[src/rtl/tft_spi_tx.sv]
// Byte-wide SPI (mode 0) transmitter for the TFT panel.
// Holds CS low for a short window after each byte so streamed bytes share one burst.
module tft_spi_tx #(
    parameter int unsigned CLK_DIV = 2,
    parameter int unsigned CS_HOLD = 4
) (
    input  logic       clk,
    input  logic       rst,
    input  logic [7:0] data,
    input  logic       dc_in,
    input  logic       transmit,
    output logic       busy,
    output logic       tft_sclk,
    output logic       tft_mosi,
    output logic       tft_cs,
    output logic       tft_dc
);

    localparam logic [7:0] DIV_LAST  = 8'(CLK_DIV - 1);
    localparam logic [7:0] HOLD_LAST = 8'(CS_HOLD - 1);

    typedef enum logic [1:0] {
        IDLE,
        SHIFT,
        GAP
    } state_t;

    state_t     state, state_n;
    logic [7:0] shreg, shreg_n;
    logic [2:0] bit_cnt, bit_cnt_n;
    logic [7:0] div_cnt, div_cnt_n;
    logic [7:0] idle_cnt, idle_cnt_n;
    logic       busy_n, sclk_n, mosi_n, cs_n, dc_n;
    logic       accept;

    always_ff @(posedge clk) begin
        if (rst) begin
            state    <= IDLE;
            shreg    <= '0;
            bit_cnt  <= '0;
            div_cnt  <= '0;
            idle_cnt <= '0;
            busy     <= 1'b0;
            tft_sclk <= 1'b0;
            tft_mosi <= 1'b0;
            tft_cs   <= 1'b1;
            tft_dc   <= 1'b1;
        end else begin
            state    <= state_n;
            shreg    <= shreg_n;
            bit_cnt  <= bit_cnt_n;
            div_cnt  <= div_cnt_n;
            idle_cnt <= idle_cnt_n;
            busy     <= busy_n;
            tft_sclk <= sclk_n;
            tft_mosi <= mosi_n;
            tft_cs   <= cs_n;
            tft_dc   <= dc_n;
        end
    end

    // busy is only low in IDLE/GAP, so an accept in GAP wins over the CS timeout
    assign accept = transmit && !busy && (state == IDLE || state == GAP);

    always_comb begin
        state_n    = state;
        shreg_n    = shreg;
        bit_cnt_n  = bit_cnt;
        div_cnt_n  = div_cnt;
        idle_cnt_n = idle_cnt;
        busy_n     = busy;
        sclk_n     = tft_sclk;
        mosi_n     = tft_mosi;
        cs_n       = tft_cs;
        dc_n       = tft_dc;

        if (accept) begin
            shreg_n   = data;
            dc_n      = dc_in;
            mosi_n    = data[7];
            cs_n      = 1'b0;
            busy_n    = 1'b1;
            bit_cnt_n = 3'd7;
            div_cnt_n = '0;
            state_n   = SHIFT;
        end else begin
            unique case (state)
                IDLE: begin
                end
                SHIFT: begin
                    if (div_cnt == DIV_LAST) begin
                        div_cnt_n = '0;
                        sclk_n    = ~tft_sclk;
                        if (tft_sclk) begin
                            if (bit_cnt != 3'd0) begin
                                shreg_n   = {shreg[6:0], 1'b0};
                                mosi_n    = shreg[6];
                                bit_cnt_n = bit_cnt - 3'd1;
                            end else begin
                                busy_n     = 1'b0;
                                sclk_n     = 1'b0;
                                idle_cnt_n = '0;
                                state_n    = GAP;
                            end
                        end
                    end else begin
                        div_cnt_n = div_cnt + 8'd1;
                    end
                end
                GAP: begin
                    idle_cnt_n = idle_cnt + 8'd1;
                    if (idle_cnt == HOLD_LAST) begin
                        cs_n    = 1'b1;
                        state_n = IDLE;
                    end
                end
                default: state_n = IDLE;
            endcase
        end
    end

endmodule

[config.mk]
export PLATFORM = asap7
export DESIGN_NAME = tft_spi_tx
export DESIGN_NICKNAME = d
export VERILOG_FILES = /design/src/rtl/tft_spi_tx.sv
export SDC_FILE = /design/constraint.sdc
export NUM_CORES = 1
export LEC_CHECK = 0
export BUFFER_PORTS_ARGS = -buffer_cell BUFx4_ASAP7_75t_R
export CORE_ASPECT_RATIO = 0.7
export CORE_MARGIN = 0.5
export CORE_UTILIZATION = 64
export CORNER = WC
export CTS_CLUSTER_DIAMETER = 25
export DETAILED_ROUTE_END_ITERATION = 8
export PLACE_DENSITY = 0.86
export SLEW_MARGIN = 20
export SYNTH_ARGS = -nofsm -noshare
export SYNTH_HDL_FRONTEND = slang
export SYNTH_SLANG_ARGS = --single-unit
[constraint.sdc]
# times in ps, capacitances in fF
create_clock -name clk -period 740 [get_ports clk]
set_input_delay 148 -clock clk [delete_from_list [all_inputs] [get_ports clk]]
set_output_delay 148 -clock clk [all_outputs]
set_load 0.5 [all_outputs]
# After elaboration in Yosys (flattened, before gate mapping)
# Cells that the tools add are included.
[totals]
ff_bits = 33
input_bits = 12
out_inout_bits = 5
word_cells = 88
[classes]
add_sub_neg = 3
n_eq_ne = 14
mux = 36
bitwise_logic = 3
reduce_logical = 21
[op_table]
columns = ["op", "count"]
rows = [
  ["7-bit 2-to-1 mux", 5],
  ["8-bit 2-to-1 mux", 4],
  ["8-bit by 1-bit adder with 8-bit output (second input constant)", 2],
  ["1-bit 2-to-1 mux", 16],
  ["8-bit one-hot mux with 2 select lines", 1],
  ["3-bit 2-to-1 mux", 5],
  ["5-bit AND reduction", 3],
  ["2-bit nonzero test", 7],
  ["2-bit inequality test (second input constant)", 5],
  ["3-bit inequality test (second input constant)", 3],
  ["8-bit by 1-bit equality test with 1-bit output (second input constant)", 1],
  ["8-bit by 2-bit equality test with 1-bit output (second input constant)", 1],
  ["2-bit 2-to-1 mux", 4],
  ["4-bit AND reduction", 2],
  ["2-bit one-hot mux with 3 select lines", 1],
  ["3-bit by 2-bit inequality test with 1-bit output (second input constant)", 1],
  ["1-bit inverter", 3],
  ["3-bit AND reduction", 1],
  ["3-bit nonzero test", 1],
  ["3-bit by 1-bit subtractor with 3-bit output (second input constant)", 1],
  ["2-bit by 1-bit equality test with 1-bit output (second input constant)", 1],
  ["2-bit equality test (second input constant)", 1],
  ["1-bit logical AND", 2],
  ["2-bit zero test", 1],
  ["other kinds (5)", 5],
]

# Depth between registers and ports, before layout
# Gate-level depths: netlist of run 1.
[depth]
depth_word = 6
mapped_depth = 8
mapped_depth_nobuf = 5

# Least setup slack after synthesis of run 1
# OpenSTA, ideal clock, no wires.
[synth_timing]
path_type = "register to register"
from = "register state[1]"
to = "register div_cnt[7]"
setup_time_ps = 29.6
arrival_time_ps = 386.8
required_time_ps = 710.4
setup_slack_ps = 323.6
stages_incl_launch_ff = 6
path_buffers = 0
synth_period_minus_slack_ps = 416.4
cell_sequence = "DFFHQNx1 -> INVx2 -> OR5x1 -> OR5x2 -> XNOR2x1 -> NOR2x2"
[synth_via]
elab_chain_len = 4
elab_cells_between_ends = 6
classes_between = "eq/ne: 2; reduce/logical: 4"
[synth_lines]
columns = ["element", "line", "rtl"]
rows = [
  ["from (decl)", "28", "state_t state, state_n;"],
  ["from (signal assigned)", "49", "state <= state_n;"],
  ["2-bit equality test / 2-bit zero test (equally long branches)", "63", "assign accept = transmit && !busy && (state == IDLE || state == GAP);"],
  ["1-bit logical OR", "63", ""],
  ["1-bit logical AND", "63", ""],
  ["2-bit OR reduction (no line)", "-", ""],
  ["to (signal assigned)", "52", "div_cnt <= div_cnt_n;"],
  ["to (decl)", "31", "logic [7:0] div_cnt, div_cnt_n;"],
]
# Several ways; a longest one is shown, not always the timed one.
# A chain may end at the register's enable or synchronous reset.

# Worst setup path in the final report of run 1
[layout_timing]
from = "register state[0]"
to = "register idle_cnt[3]"
[layout_via]
elab_chain_len = 5
elab_cells_between_ends = 12
classes_between = "eq/ne: 5; mux: 1; bitwise: 1; reduce/logical: 5"
[layout_lines]
columns = ["element", "line", "rtl"]
rows = [
  ["2-bit equality test / 2-bit zero test (equally long branches)", "63, 87", ""],
  ["1-bit logical OR", "63", ""],
  ["1-bit logical AND", "63", ""],
  ["1-bit inverter (no line)", "-", ""],
  ["5-bit AND reduction (no line)", "-", ""],
  ["to (signal assigned)", "53", "idle_cnt <= idle_cnt_n;"],
  ["to (decl)", "32", "logic [7:0] idle_cnt, idle_cnt_n;"],
]
# Several ways; a longest one is shown, not always the timed one.

==> flow_metrics.env, run 1 <==
export IMPL_worstSkewPairLatency_ps=74
export IMPL_drc_errors=0
export IMPL_final_area_um2=28.2
export IMPL_cpMaxStageDelayCell="DFFHQNx1"
export IMPL_power_density_nw_per_um2=3180
export IMPL_required_ps=794
export IMPL_synth_main_ff_cell="DFFHQNx1"
export IMPL_clk_path_buf_depth=2
export IMPL_finalCritPeriodShare=0.634
export IMPL_drive_gt1_frac=0.287
export IMPL_synth_seq_cells=33
export IMPL_num_vias=1806
export IMPL_grt_pass1_wl_um=719
export IMPL_hold_path_class="register to register"
export IMPL_path_clk_slew_ps=45
export IMPL_crit_fanout=16
export IMPL_yosys_top_cells_count="DFFHQNx1 (33), INVx1 (23), AND3x1 (16), OA21x2 (16)"
export IMPL_syn2layout_area_growth_pct=8.58
export IMPL_yosysTopAreaCell="DFFHQNx1"
export IMPL_rsz0062_at_grt="no"
export IMPL_wl_m3_um=209
export IMPL_grt_max_degree=22
export IMPL_slowest_delay_ps=133
export IMPL_finalSetupTns_ps=0
export IMPL_critPathKind="register to register"
export IMPL_synth_cell_types=33
export IMPL_ioPinCount=17
export IMPL_hold_ws_ps=84.6
export IMPL_worstPathArrival_ps=523
export IMPL_fmax_ghz=2.13
export IMPL_drt_iter0_drc=65
export IMPL_ir_drop_mv=1.04
export IMPL_synth_async_reset_ratio=0
export IMPL_synth_top_cells_by_area="DFFHQNx1 (37%), OA21x2 (6.3%), AOI21x1 (5.8%)"
export IMPL_viasPerCell=7.11
export IMPL_setup_viol=0
export IMPL_wl_m4_um=33
export IMPL_wire_per_inst_um=1.65
export IMPL_synth_fp_nets=217
export IMPL_outcome="finished clean"
export IMPL_post_route_min_period_ps=469
export IMPL_synth_top_cell_area_share=0.370
export IMPL_core_area_um2=38.8
export IMPL_slew_headroom=0.523
export IMPL_worst_slew_pin_slew_ps=153
export IMPL_final_net_count=228
export IMPL_startpoint_type="register"
export IMPL_cts_setup_buffers=0
export IMPL_hold_violations=0
export IMPL_p_total_uw=89.7
export IMPL_die_y_um=6.33
export IMPL_cts_sinks=33
export IMPL_power_leakage_uw=0.340
export IMPL_endpoint_kind="register"
export IMPL_hpwl_um=313
export IMPL_grt_overflow=0
export IMPL_row_count=19
export IMPL_ys_seq_area_frac=0.370
export IMPL_syn_cell_area_um2=26.0
export IMPL_syn_area_per_cell_um2=0.127
export IMPL_drtPass1Iterations=2
export IMPL_crit_chain="NAND3x2, OA21x2, AND3x1, AND4x1, AO21x1"
export IMPL_maxCapViolCount=0
export IMPL_portBuffers=16
export IMPL_cts_resized=0
export IMPL_netlist_instances=205
export IMPL_routed_wl_um=419
export IMPL_place_gp_congestion=0.578
export IMPL_grt_pass1_vias=1731
export IMPL_cts_tree="built"
export IMPL_yosysWarnings=1
export IMPL_wl_m2_um=168
export IMPL_grt_use_total=0.101
export IMPL_ant_nets=0
export IMPL_initial_core_util=0.670
export IMPL_diodes=0
export IMPL_die_x_um=8.62
export IMPL_synth_most_common_cell="DFFHQNx1"
export IMPL_placed_area_um2=27.7
export IMPL_cts_root_buffer_cell="BUFx2"
export IMPL_cts_buffers=5
export IMPL_cts_htree_levels=2
export IMPL_slew_violations=0
export IMPL_ctsHoldBuffers=0
export IMPL_fin_skew_ps=6.60
export IMPL_die_area_um2=54.5
==> final timing paths <==
kind | slack [ps] | cells after the start | startpoint | end
worst max register to register | 271 | 5 | state[0] | idle_cnt[3]
worst min register to register | 85 | 1 | tft_mosi | tft_mosi
worst min-delay path | 85 | 1 | tft_mosi | tft_mosi
worst max-delay path | 271 | 5 | state[0] | idle_cnt[3]
==> cell type report <==
| class | instances | area [µm²] |
|---|---|---|
| multi-input cells | 136 | 14.2 |
| fillers | 191 | 10.6 |
| flip-flops and latches | 33 | 9.62 |
| repair buffers | 16 | 1.63 |
| well taps | 38 | 1.11 |
| inverters | 24 | 1.06 |
| clock buffers | 7 | 0.554 |
==> state kept, by name, indices dropped and copies added (netlist names) <==
register / count
bit_cnt: 3
shreg: 7
tft_mosi: 1
idle_cnt: 8
tft_dc: 1
tft_sclk: 1
div_cnt: 8
busy: 1
tft_cs: 1
state: 2
==> cells by family after synthesis <==
logic type,after synthesis,synth area share
simple gates,77,0.291
flops,33,0.370
xor+xnor,4,0.0253
compound gates,55,0.232
buf+inv,36,0.0819
==> placed cells by master (no fill, tap or decap), types with 2 or more instances in the layout <==
| cell | count |
|---|---|
| OR3x1 | 7 |
| NOR2x1 | 10 |
| OA211x2 | 2 |
| BUFx4 | 16 |
| AND4x1 | 6 |
| INVx1 | 23 |
| OR5x1 | 4 |
| AND2x2 | 7 |
| OR4x1 | 2 |
| AO32x1 | 3 |
| OR4x2 | 4 |
| OA21x2 | 16 |
| DFFHQNx1 | 33 |
| AOI21x1 | 13 |
| AO21x1 | 14 |
| BUFx2 | 6 |
| AOI211x1 | 2 |
| NOR2x2 | 2 |
| OAI21x1 | 3 |
| XNOR2x2 | 2 |
| AND3x1 | 16 |
| NAND2x1 | 14 |
==> per-layer routing <==
metal / up-vias / track usage / share of wire
M1: 731 / - / -
M2: 945 / 0.231 / 0.40
M3: 113 / 0.206 / 0.50
M4: 17 / 0.0283 / 0.079
M5: 0 / 0.0241 / 0.017
M6: 0 / 0 / 0
M7: - / 0 / 0
==> power breakdown <==
group | total [µW] | internal, µW | switching [µW] | leakage (µW)
Sequential | 47.6 | 45.1 | 2.44 | 0.0878
Combinational | 21.2 | 10.2 | 10.7 | 0.244
Clock | 20.9 | 8.32 | 12.6 | 0.00754
==> stage by stage <==
stage / util / instances / setup WS [ps]
global placement: 0.713 / 247 / 244
detailed placement: 0.713 / 247 / 235
finish: 0.727 / 254 / 271
CTS: 0.727 / 254 / 277
global route: 0.727 / 254 / 258
floorplan: - / 205 / 324
==> worst max-delay path, delay by kind of cell, from the launching register on <==
family / cells / cell delay, ps
simple gates: 3 / 208
flops: 1 / 133
compound gates: 2 / 103
No activity file was read; power rests on OpenSTA's default activity.
==> run 2: changes to the inputs <==
CORE_UTILIZATION = 59   (was 64)
PLACE_DENSITY = 0.81   (was 0.86)
clock period = 470 ps   (was 740 ps; I/O delays follow)
==> flow_metrics.env, run 2 (synthesized netlist as in run 1, its figures left out) <==
export IMPL_outcome="finished clean"
export IMPL_pre_cts_ws_ps=45.6
export IMPL_rsz0062_at_grt="no"
export IMPL_slew_headroom=0.437
export IMPL_hold_violations=0
export IMPL_wl_m3_um=225
export IMPL_cts_resized=0
export IMPL_ant_nets=0
export IMPL_final_common_cell="DFFHQNx1"
export IMPL_holdCritStartpoint="data[7]"
export IMPL_worstPathArrival_ps=489
export IMPL_r2r_start="div_cnt[4]"
export IMPL_ctsHoldBuffers=0
export IMPL_multi_input_area_um2=14.2
export IMPL_crit_fanout=10
export IMPL_grt_overflow=0
export IMPL_routed_wl_um=447
export IMPL_startpoint_type="register"
export IMPL_critPathKind="register to register"
export IMPL_slowest_delay_ps=116
export IMPL_ioPinCount=17
export IMPL_grt_pass1_wl_um=751
export IMPL_worstSkewPairLatency_ps=75
export IMPL_drtPass1Iterations=4
export IMPL_diodes=0
export IMPL_place_gp_congestion=0.521
export IMPL_wl_m2_um=176
export IMPL_slew_violations=0
export IMPL_num_vias=1856
export IMPL_fin_util=0.675
export IMPL_layout_common_cells="DFFHQNx1 (33), INVx1 (23), AND3x1 (16), OA21x2 (16), BUFx4 (16)"
export IMPL_fin_ws_ps=33.8
export IMPL_die_x_um=8.93
export IMPL_final_net_count=234
export IMPL_finalCritPeriodShare=0.928
export IMPL_initial_core_util=0.610
export IMPL_path_clk_slew_ps=45
export IMPL_dpl_cell_count=255
export IMPL_hpwl_um=338
export IMPL_finalSetupTns_ps=0
export IMPL_drc_errors=0
export IMPL_grt_max_degree=21
export IMPL_cpMaxStageDelayCell="OR5x1"
export IMPL_fmax_ghz=2.29
export IMPL_cts_tree="built"
export IMPL_fillCellCount=213
export IMPL_seq_area_um2=9.62
export IMPL_drive_gt1_frac=0.309
export IMPL_reg2reg_slack_ps=34
export IMPL_endpoint_kind="register"
export IMPL_viasPerCell=7.06
export IMPL_die_y_um=6.55
export IMPL_wire_per_inst_um=1.70
export IMPL_clk_path_buf_depth=2
export IMPL_die_area_um2=58.5
export IMPL_power_density_nw_per_um2=4980
export IMPL_required_ps=523
export IMPL_fin_skew_ps=6.22
export IMPL_rr_worst_depth=5
export IMPL_hold_path_class="primary input to register"
export IMPL_core_area_um2=42.6
export IMPL_cts_buffers=5
export IMPL_setup_viol=0
export IMPL_row_count=20
export IMPL_grt_pass1_vias=1739
export IMPL_holdPathStages=3
export IMPL_maxCapViolCount=0
export IMPL_cts_htree_levels=2
export IMPL_hold_end="tft_mosi"
export IMPL_r2r_end="bit_cnt[0]"
export IMPL_path_common_cell="OR5x1"
export IMPL_wl_m4_um=36
export IMPL_syn2layout_area_growth_pct=10.6
export IMPL_portBuffers=16
export IMPL_cts_sinks=33
export IMPL_grt_use_total=0.103
export IMPL_final_cells=263
export IMPL_drt_iter0_drc=44
export IMPL_reg_top3="div_cnt x8, idle_cnt x8, shreg x7"
export IMPL_crit_chain="NAND2x1, OR5x1, OR5x1, OA211x2, NOR2x2"
export IMPL_post_route_min_period_ps=436
export IMPL_ir_drop_mv=1.48
export IMPL_worst_slew_pin_slew_ps=180
export IMPL_power_leakage_uw=0.347
export IMPL_cts_root_buffer_cell="BUFx2"
export IMPL_cts_setup_buffers=0
-- run 2: cell count changes in the layout (fill, tap and decap cells not counted) --
| cell | delta |
|---|---|
| BUFx4f | -1 |
| BUFx2 | +8 |
-- run 2: how the worst max path moves through the flow --
stage,startpoint,to,slack [ps]
finish,div_cnt[4],bit_cnt[0],34
global route,div_cnt[4],bit_cnt[0],23
CTS,div_cnt[4],bit_cnt[0],34
detailed placement,div_cnt[4],bit_cnt[0],46
global placement,div_cnt[4],bit_cnt[0],55
floorplan,state[1],div_cnt[7],54
-- run 2: final cells by class --
type,count,area share
Clock buffer,8,0.0203
Inverter,24,0.0370
Multi-Input combinational cell,136,0.495
Sequential cell,33,0.335
Tap cell,40,0.0406
Timing Repair Buffer,22,0.0720
-- run 2: per-stage QoR --
| stage | power (µW) | hold slack, ps | instance area [µm²] |
|---|---|---|---|
| final | 143 | 58.7 | 28.7 |
| after global routing | 147 | 57.1 | 28.7 |
| after CTS | 143 | 58.6 | 28.7 |
| after detailed placement | 112 | 84.4 | 28.2 |
| after global placement | 111 | 86.2 | 28.2 |
| after floorplan | 106 | 82.1 | 26.0 |
-- run 2: critical path: cells and delay by family, from the launching register on --
kind	cells	cell delay, ps
simple gates	4	234
flops	1	115
compound gates	1	63
-- run 2: power breakdown --
| group | internal, µW | total [µW] | leakage (µW) | switching [µW] |
|---|---|---|---|---|
| logic | 17.1 | 35.5 | 0.251 | 18.1 |
| registers | 71.0 | 74.0 | 0.0878 | 2.96 |
| clock network | 13.3 | 33.6 | 0.00754 | 20.3 |
-- run 2: routing by layer --
metal	vias up	GRT usage	share of wire
M2	985	0.233	0.39
M7	-	0	0
M6	0	0	0
M3	106	0.212	0.50
M1	743	-	-
M4	22	0.0315	0.081
M5	0	0.0261	0.020
==> run 3: changes to the inputs <==
ABC_AREA = 1   (was default)
CORE_UTILIZATION = 60   (was 59)
==> flow_metrics.env, run 3 <==
export IMPL_outcome="finished clean"
export IMPL_cts_htree_levels=2
export IMPL_syn_area_per_cell_um2=0.115
export IMPL_path_clk_slew_ps=45
export IMPL_grt_pass1_wl_um=752
export IMPL_reg_top3="div_cnt x8, idle_cnt x8, shreg x7"
export IMPL_grt_overflow=0
export IMPL_rr_worst_depth=8
export IMPL_synth_most_common_cell="NAND2x1"
export IMPL_yosys_top_cells_count="NAND2x1 (38), INVx1 (37), DFFHQNx1 (33), NOR2x1 (30), AOI21x1 (28)"
export IMPL_slew_violations=0
export IMPL_final_common_cell="NAND2x1"
export IMPL_cts_setup_buffers=0
export IMPL_synth_seq_cells=33
export IMPL_maxCapViolCount=0
export IMPL_power_leakage_uw=0.396
export IMPL_hold_violations=0
export IMPL_die_x_um=9.35
export IMPL_cts_resized=0
export IMPL_final_area_um2=32.3
export IMPL_synth_top_cell_area_share=0.328
export IMPL_portBuffers=16
export IMPL_grt_max_degree=21
export IMPL_syn2layout_area_growth_pct=10.2
export IMPL_core_area_um2=46.8
export IMPL_synth_fp_nets=266
export IMPL_worst_slew_pin_slew_ps=135
export IMPL_synth_cell_types=25
export IMPL_finalSetupTns_ps=0
export IMPL_setup_viol=0
export IMPL_holdPathStages=2
export IMPL_fin_skew_ps=7.45
export IMPL_rsz0062_at_grt="no"
export IMPL_viasPerCell=6.13
export IMPL_num_vias=1931
export IMPL_endpoint_kind="register"
export IMPL_hold_path_class="primary input to register"
export IMPL_drt_iter0_drc=8
export IMPL_post_route_min_period_ps=408
export IMPL_fillCellCount=260
export IMPL_synth_top_cells_by_area="DFFHQNx1 (33%), NAND2x1 (11%), AOI21x1 (11%)"
export IMPL_clk_path_buf_depth=2
export IMPL_row_count=21
export IMPL_ioPinCount=17
export IMPL_ir_drop_mv=1.68
export IMPL_routed_wl_um=443
export IMPL_cts_root_buffer_cell="BUFx2"
export IMPL_final_net_count=285
export IMPL_layout_common_cells="NAND2x1 (38), INVx1 (37), DFFHQNx1 (33)"
export IMPL_seq_area_um2=9.62
export IMPL_place_gp_congestion=0.501
export IMPL_finalCritPeriodShare=0.867
export IMPL_grt_pass1_vias=1758
export IMPL_die_y_um=6.85
export IMPL_cp_top_family="compound AO/OA/AOI/OAI gates"
export IMPL_netlist_instances=254
export IMPL_drive_gt1_frac=0.194
export IMPL_placed_area_um2=31.7
export IMPL_multi_input_area_um2=17.2
export IMPL_cts_tree="built"
export IMPL_drc_errors=0
export IMPL_worstPathArrival_ps=461
export IMPL_cpMaxStageDelayCell="DFFHQNx1"
export IMPL_yosysWarnings=1
export IMPL_startpoint_type="register"
export IMPL_crit_chain="INVx2, NOR2x2, INVx2, OA21x2, AOI21x1, BUFx2, OAI21x1, AOI21x1"
export IMPL_grt_use_total=0.0920
export IMPL_drtPass1Iterations=2
export IMPL_critPathKind="register to register"
export IMPL_ys_seq_area_frac=0.328
export IMPL_synth_main_ff_cell="DFFHQNx1"
export IMPL_slew_headroom=0.578
export IMPL_wire_per_inst_um=1.41
export IMPL_cts_sinks=33
export IMPL_synth_async_reset_ratio=0
export IMPL_hpwl_um=340
export IMPL_crit_fanout=10
export IMPL_ant_nets=0
export IMPL_yosysTopAreaCell="DFFHQNx1"
export IMPL_ctsHoldBuffers=0
export IMPL_crit_buf_inv=3
export IMPL_crit_cells=8
export IMPL_cts_buffers=5
export IMPL_fmax_ghz=2.45
export IMPL_power_density_nw_per_um2=4040
export IMPL_die_area_um2=64.0
export IMPL_slowest_delay_ps=111
export IMPL_syn_cell_area_um2=29.3
export IMPL_worstSkewPairLatency_ps=76
export IMPL_initial_core_util=0.626
export IMPL_diodes=0
export IMPL_required_ps=524
## run 3: cell types whose count changed in the layout (fill, tap and decap cells not counted), sizes merged, moves of 8 or more
cell,delta
AND3,-8
AOI21,+15
INV,+16
NAND2,+25
NOR2,+19
OAI21,+13
## run 3: final cells by class
class | instances | share of cell area
clock buffer | 7 | 0.0172
sequential | 33 | 0.298
multi-input combinational | 173 | 0.532
timing repair buffer | 20 | 0.0596
tap | 42 | 0.0379
inverter | 40 | 0.0555
## run 3: power breakdown
| part | switching, µW | total [µW] | internal, µW |
|---|---|---|---|
| registers | 1.62 | 70.0 | 68.3 |
| clock network | 20.1 | 33.2 | 13.1 |
| logic | 16.4 | 27.2 | 10.5 |
| total | 38.1 | 130 | 91.8 |
## run 3: path summary, 6_finish.rpt
kind | to | startpoint | slack, ps
max reg2reg | bit_cnt[0] | state[1] | 62
min reg2reg | tft_mosi | tft_mosi | 92
max | bit_cnt[0] | state[1] | 62
min | idle_cnt[5] | rst | 55
## run 3: through the flow
step | setup WS, ps | std cells | util | hold WS (ps) | power (µW)
after floorplan | 121 | 254 | - | 91.7 | 95.5
after global placement | 71.1 | 308 | 0.678 | 93.2 | 100
after detailed placement | 68.0 | 308 | 0.678 | 92.8 | 100
after CTS | 61.5 | 315 | 0.689 | 51.2 | 132
after global routing | 47.1 | 315 | 0.689 | 48.8 | 135
final | 62.4 | 315 | 0.689 | 54.8 | 130
## run 3: logic make-up after synthesis
family,Yosys count,synth area share
flops,33,0.328
simple gates,95,0.297
compound gates,76,0.279
xor+xnor,2,0.0109
buf+inv,48,0.0856
## run 3: metal layers
layer | global-route usage | wire (µm) | up-vias
M2 | 0.247 | 210 | 999
M3 | 0.148 | 182 | 69
M1 | - | - | 847
M7 | 0 | 0 | -
M5 | 0.0307 | 11 | 0
M4 | 0.0325 | 38 | 16
M6 | 0 | 0 | 0
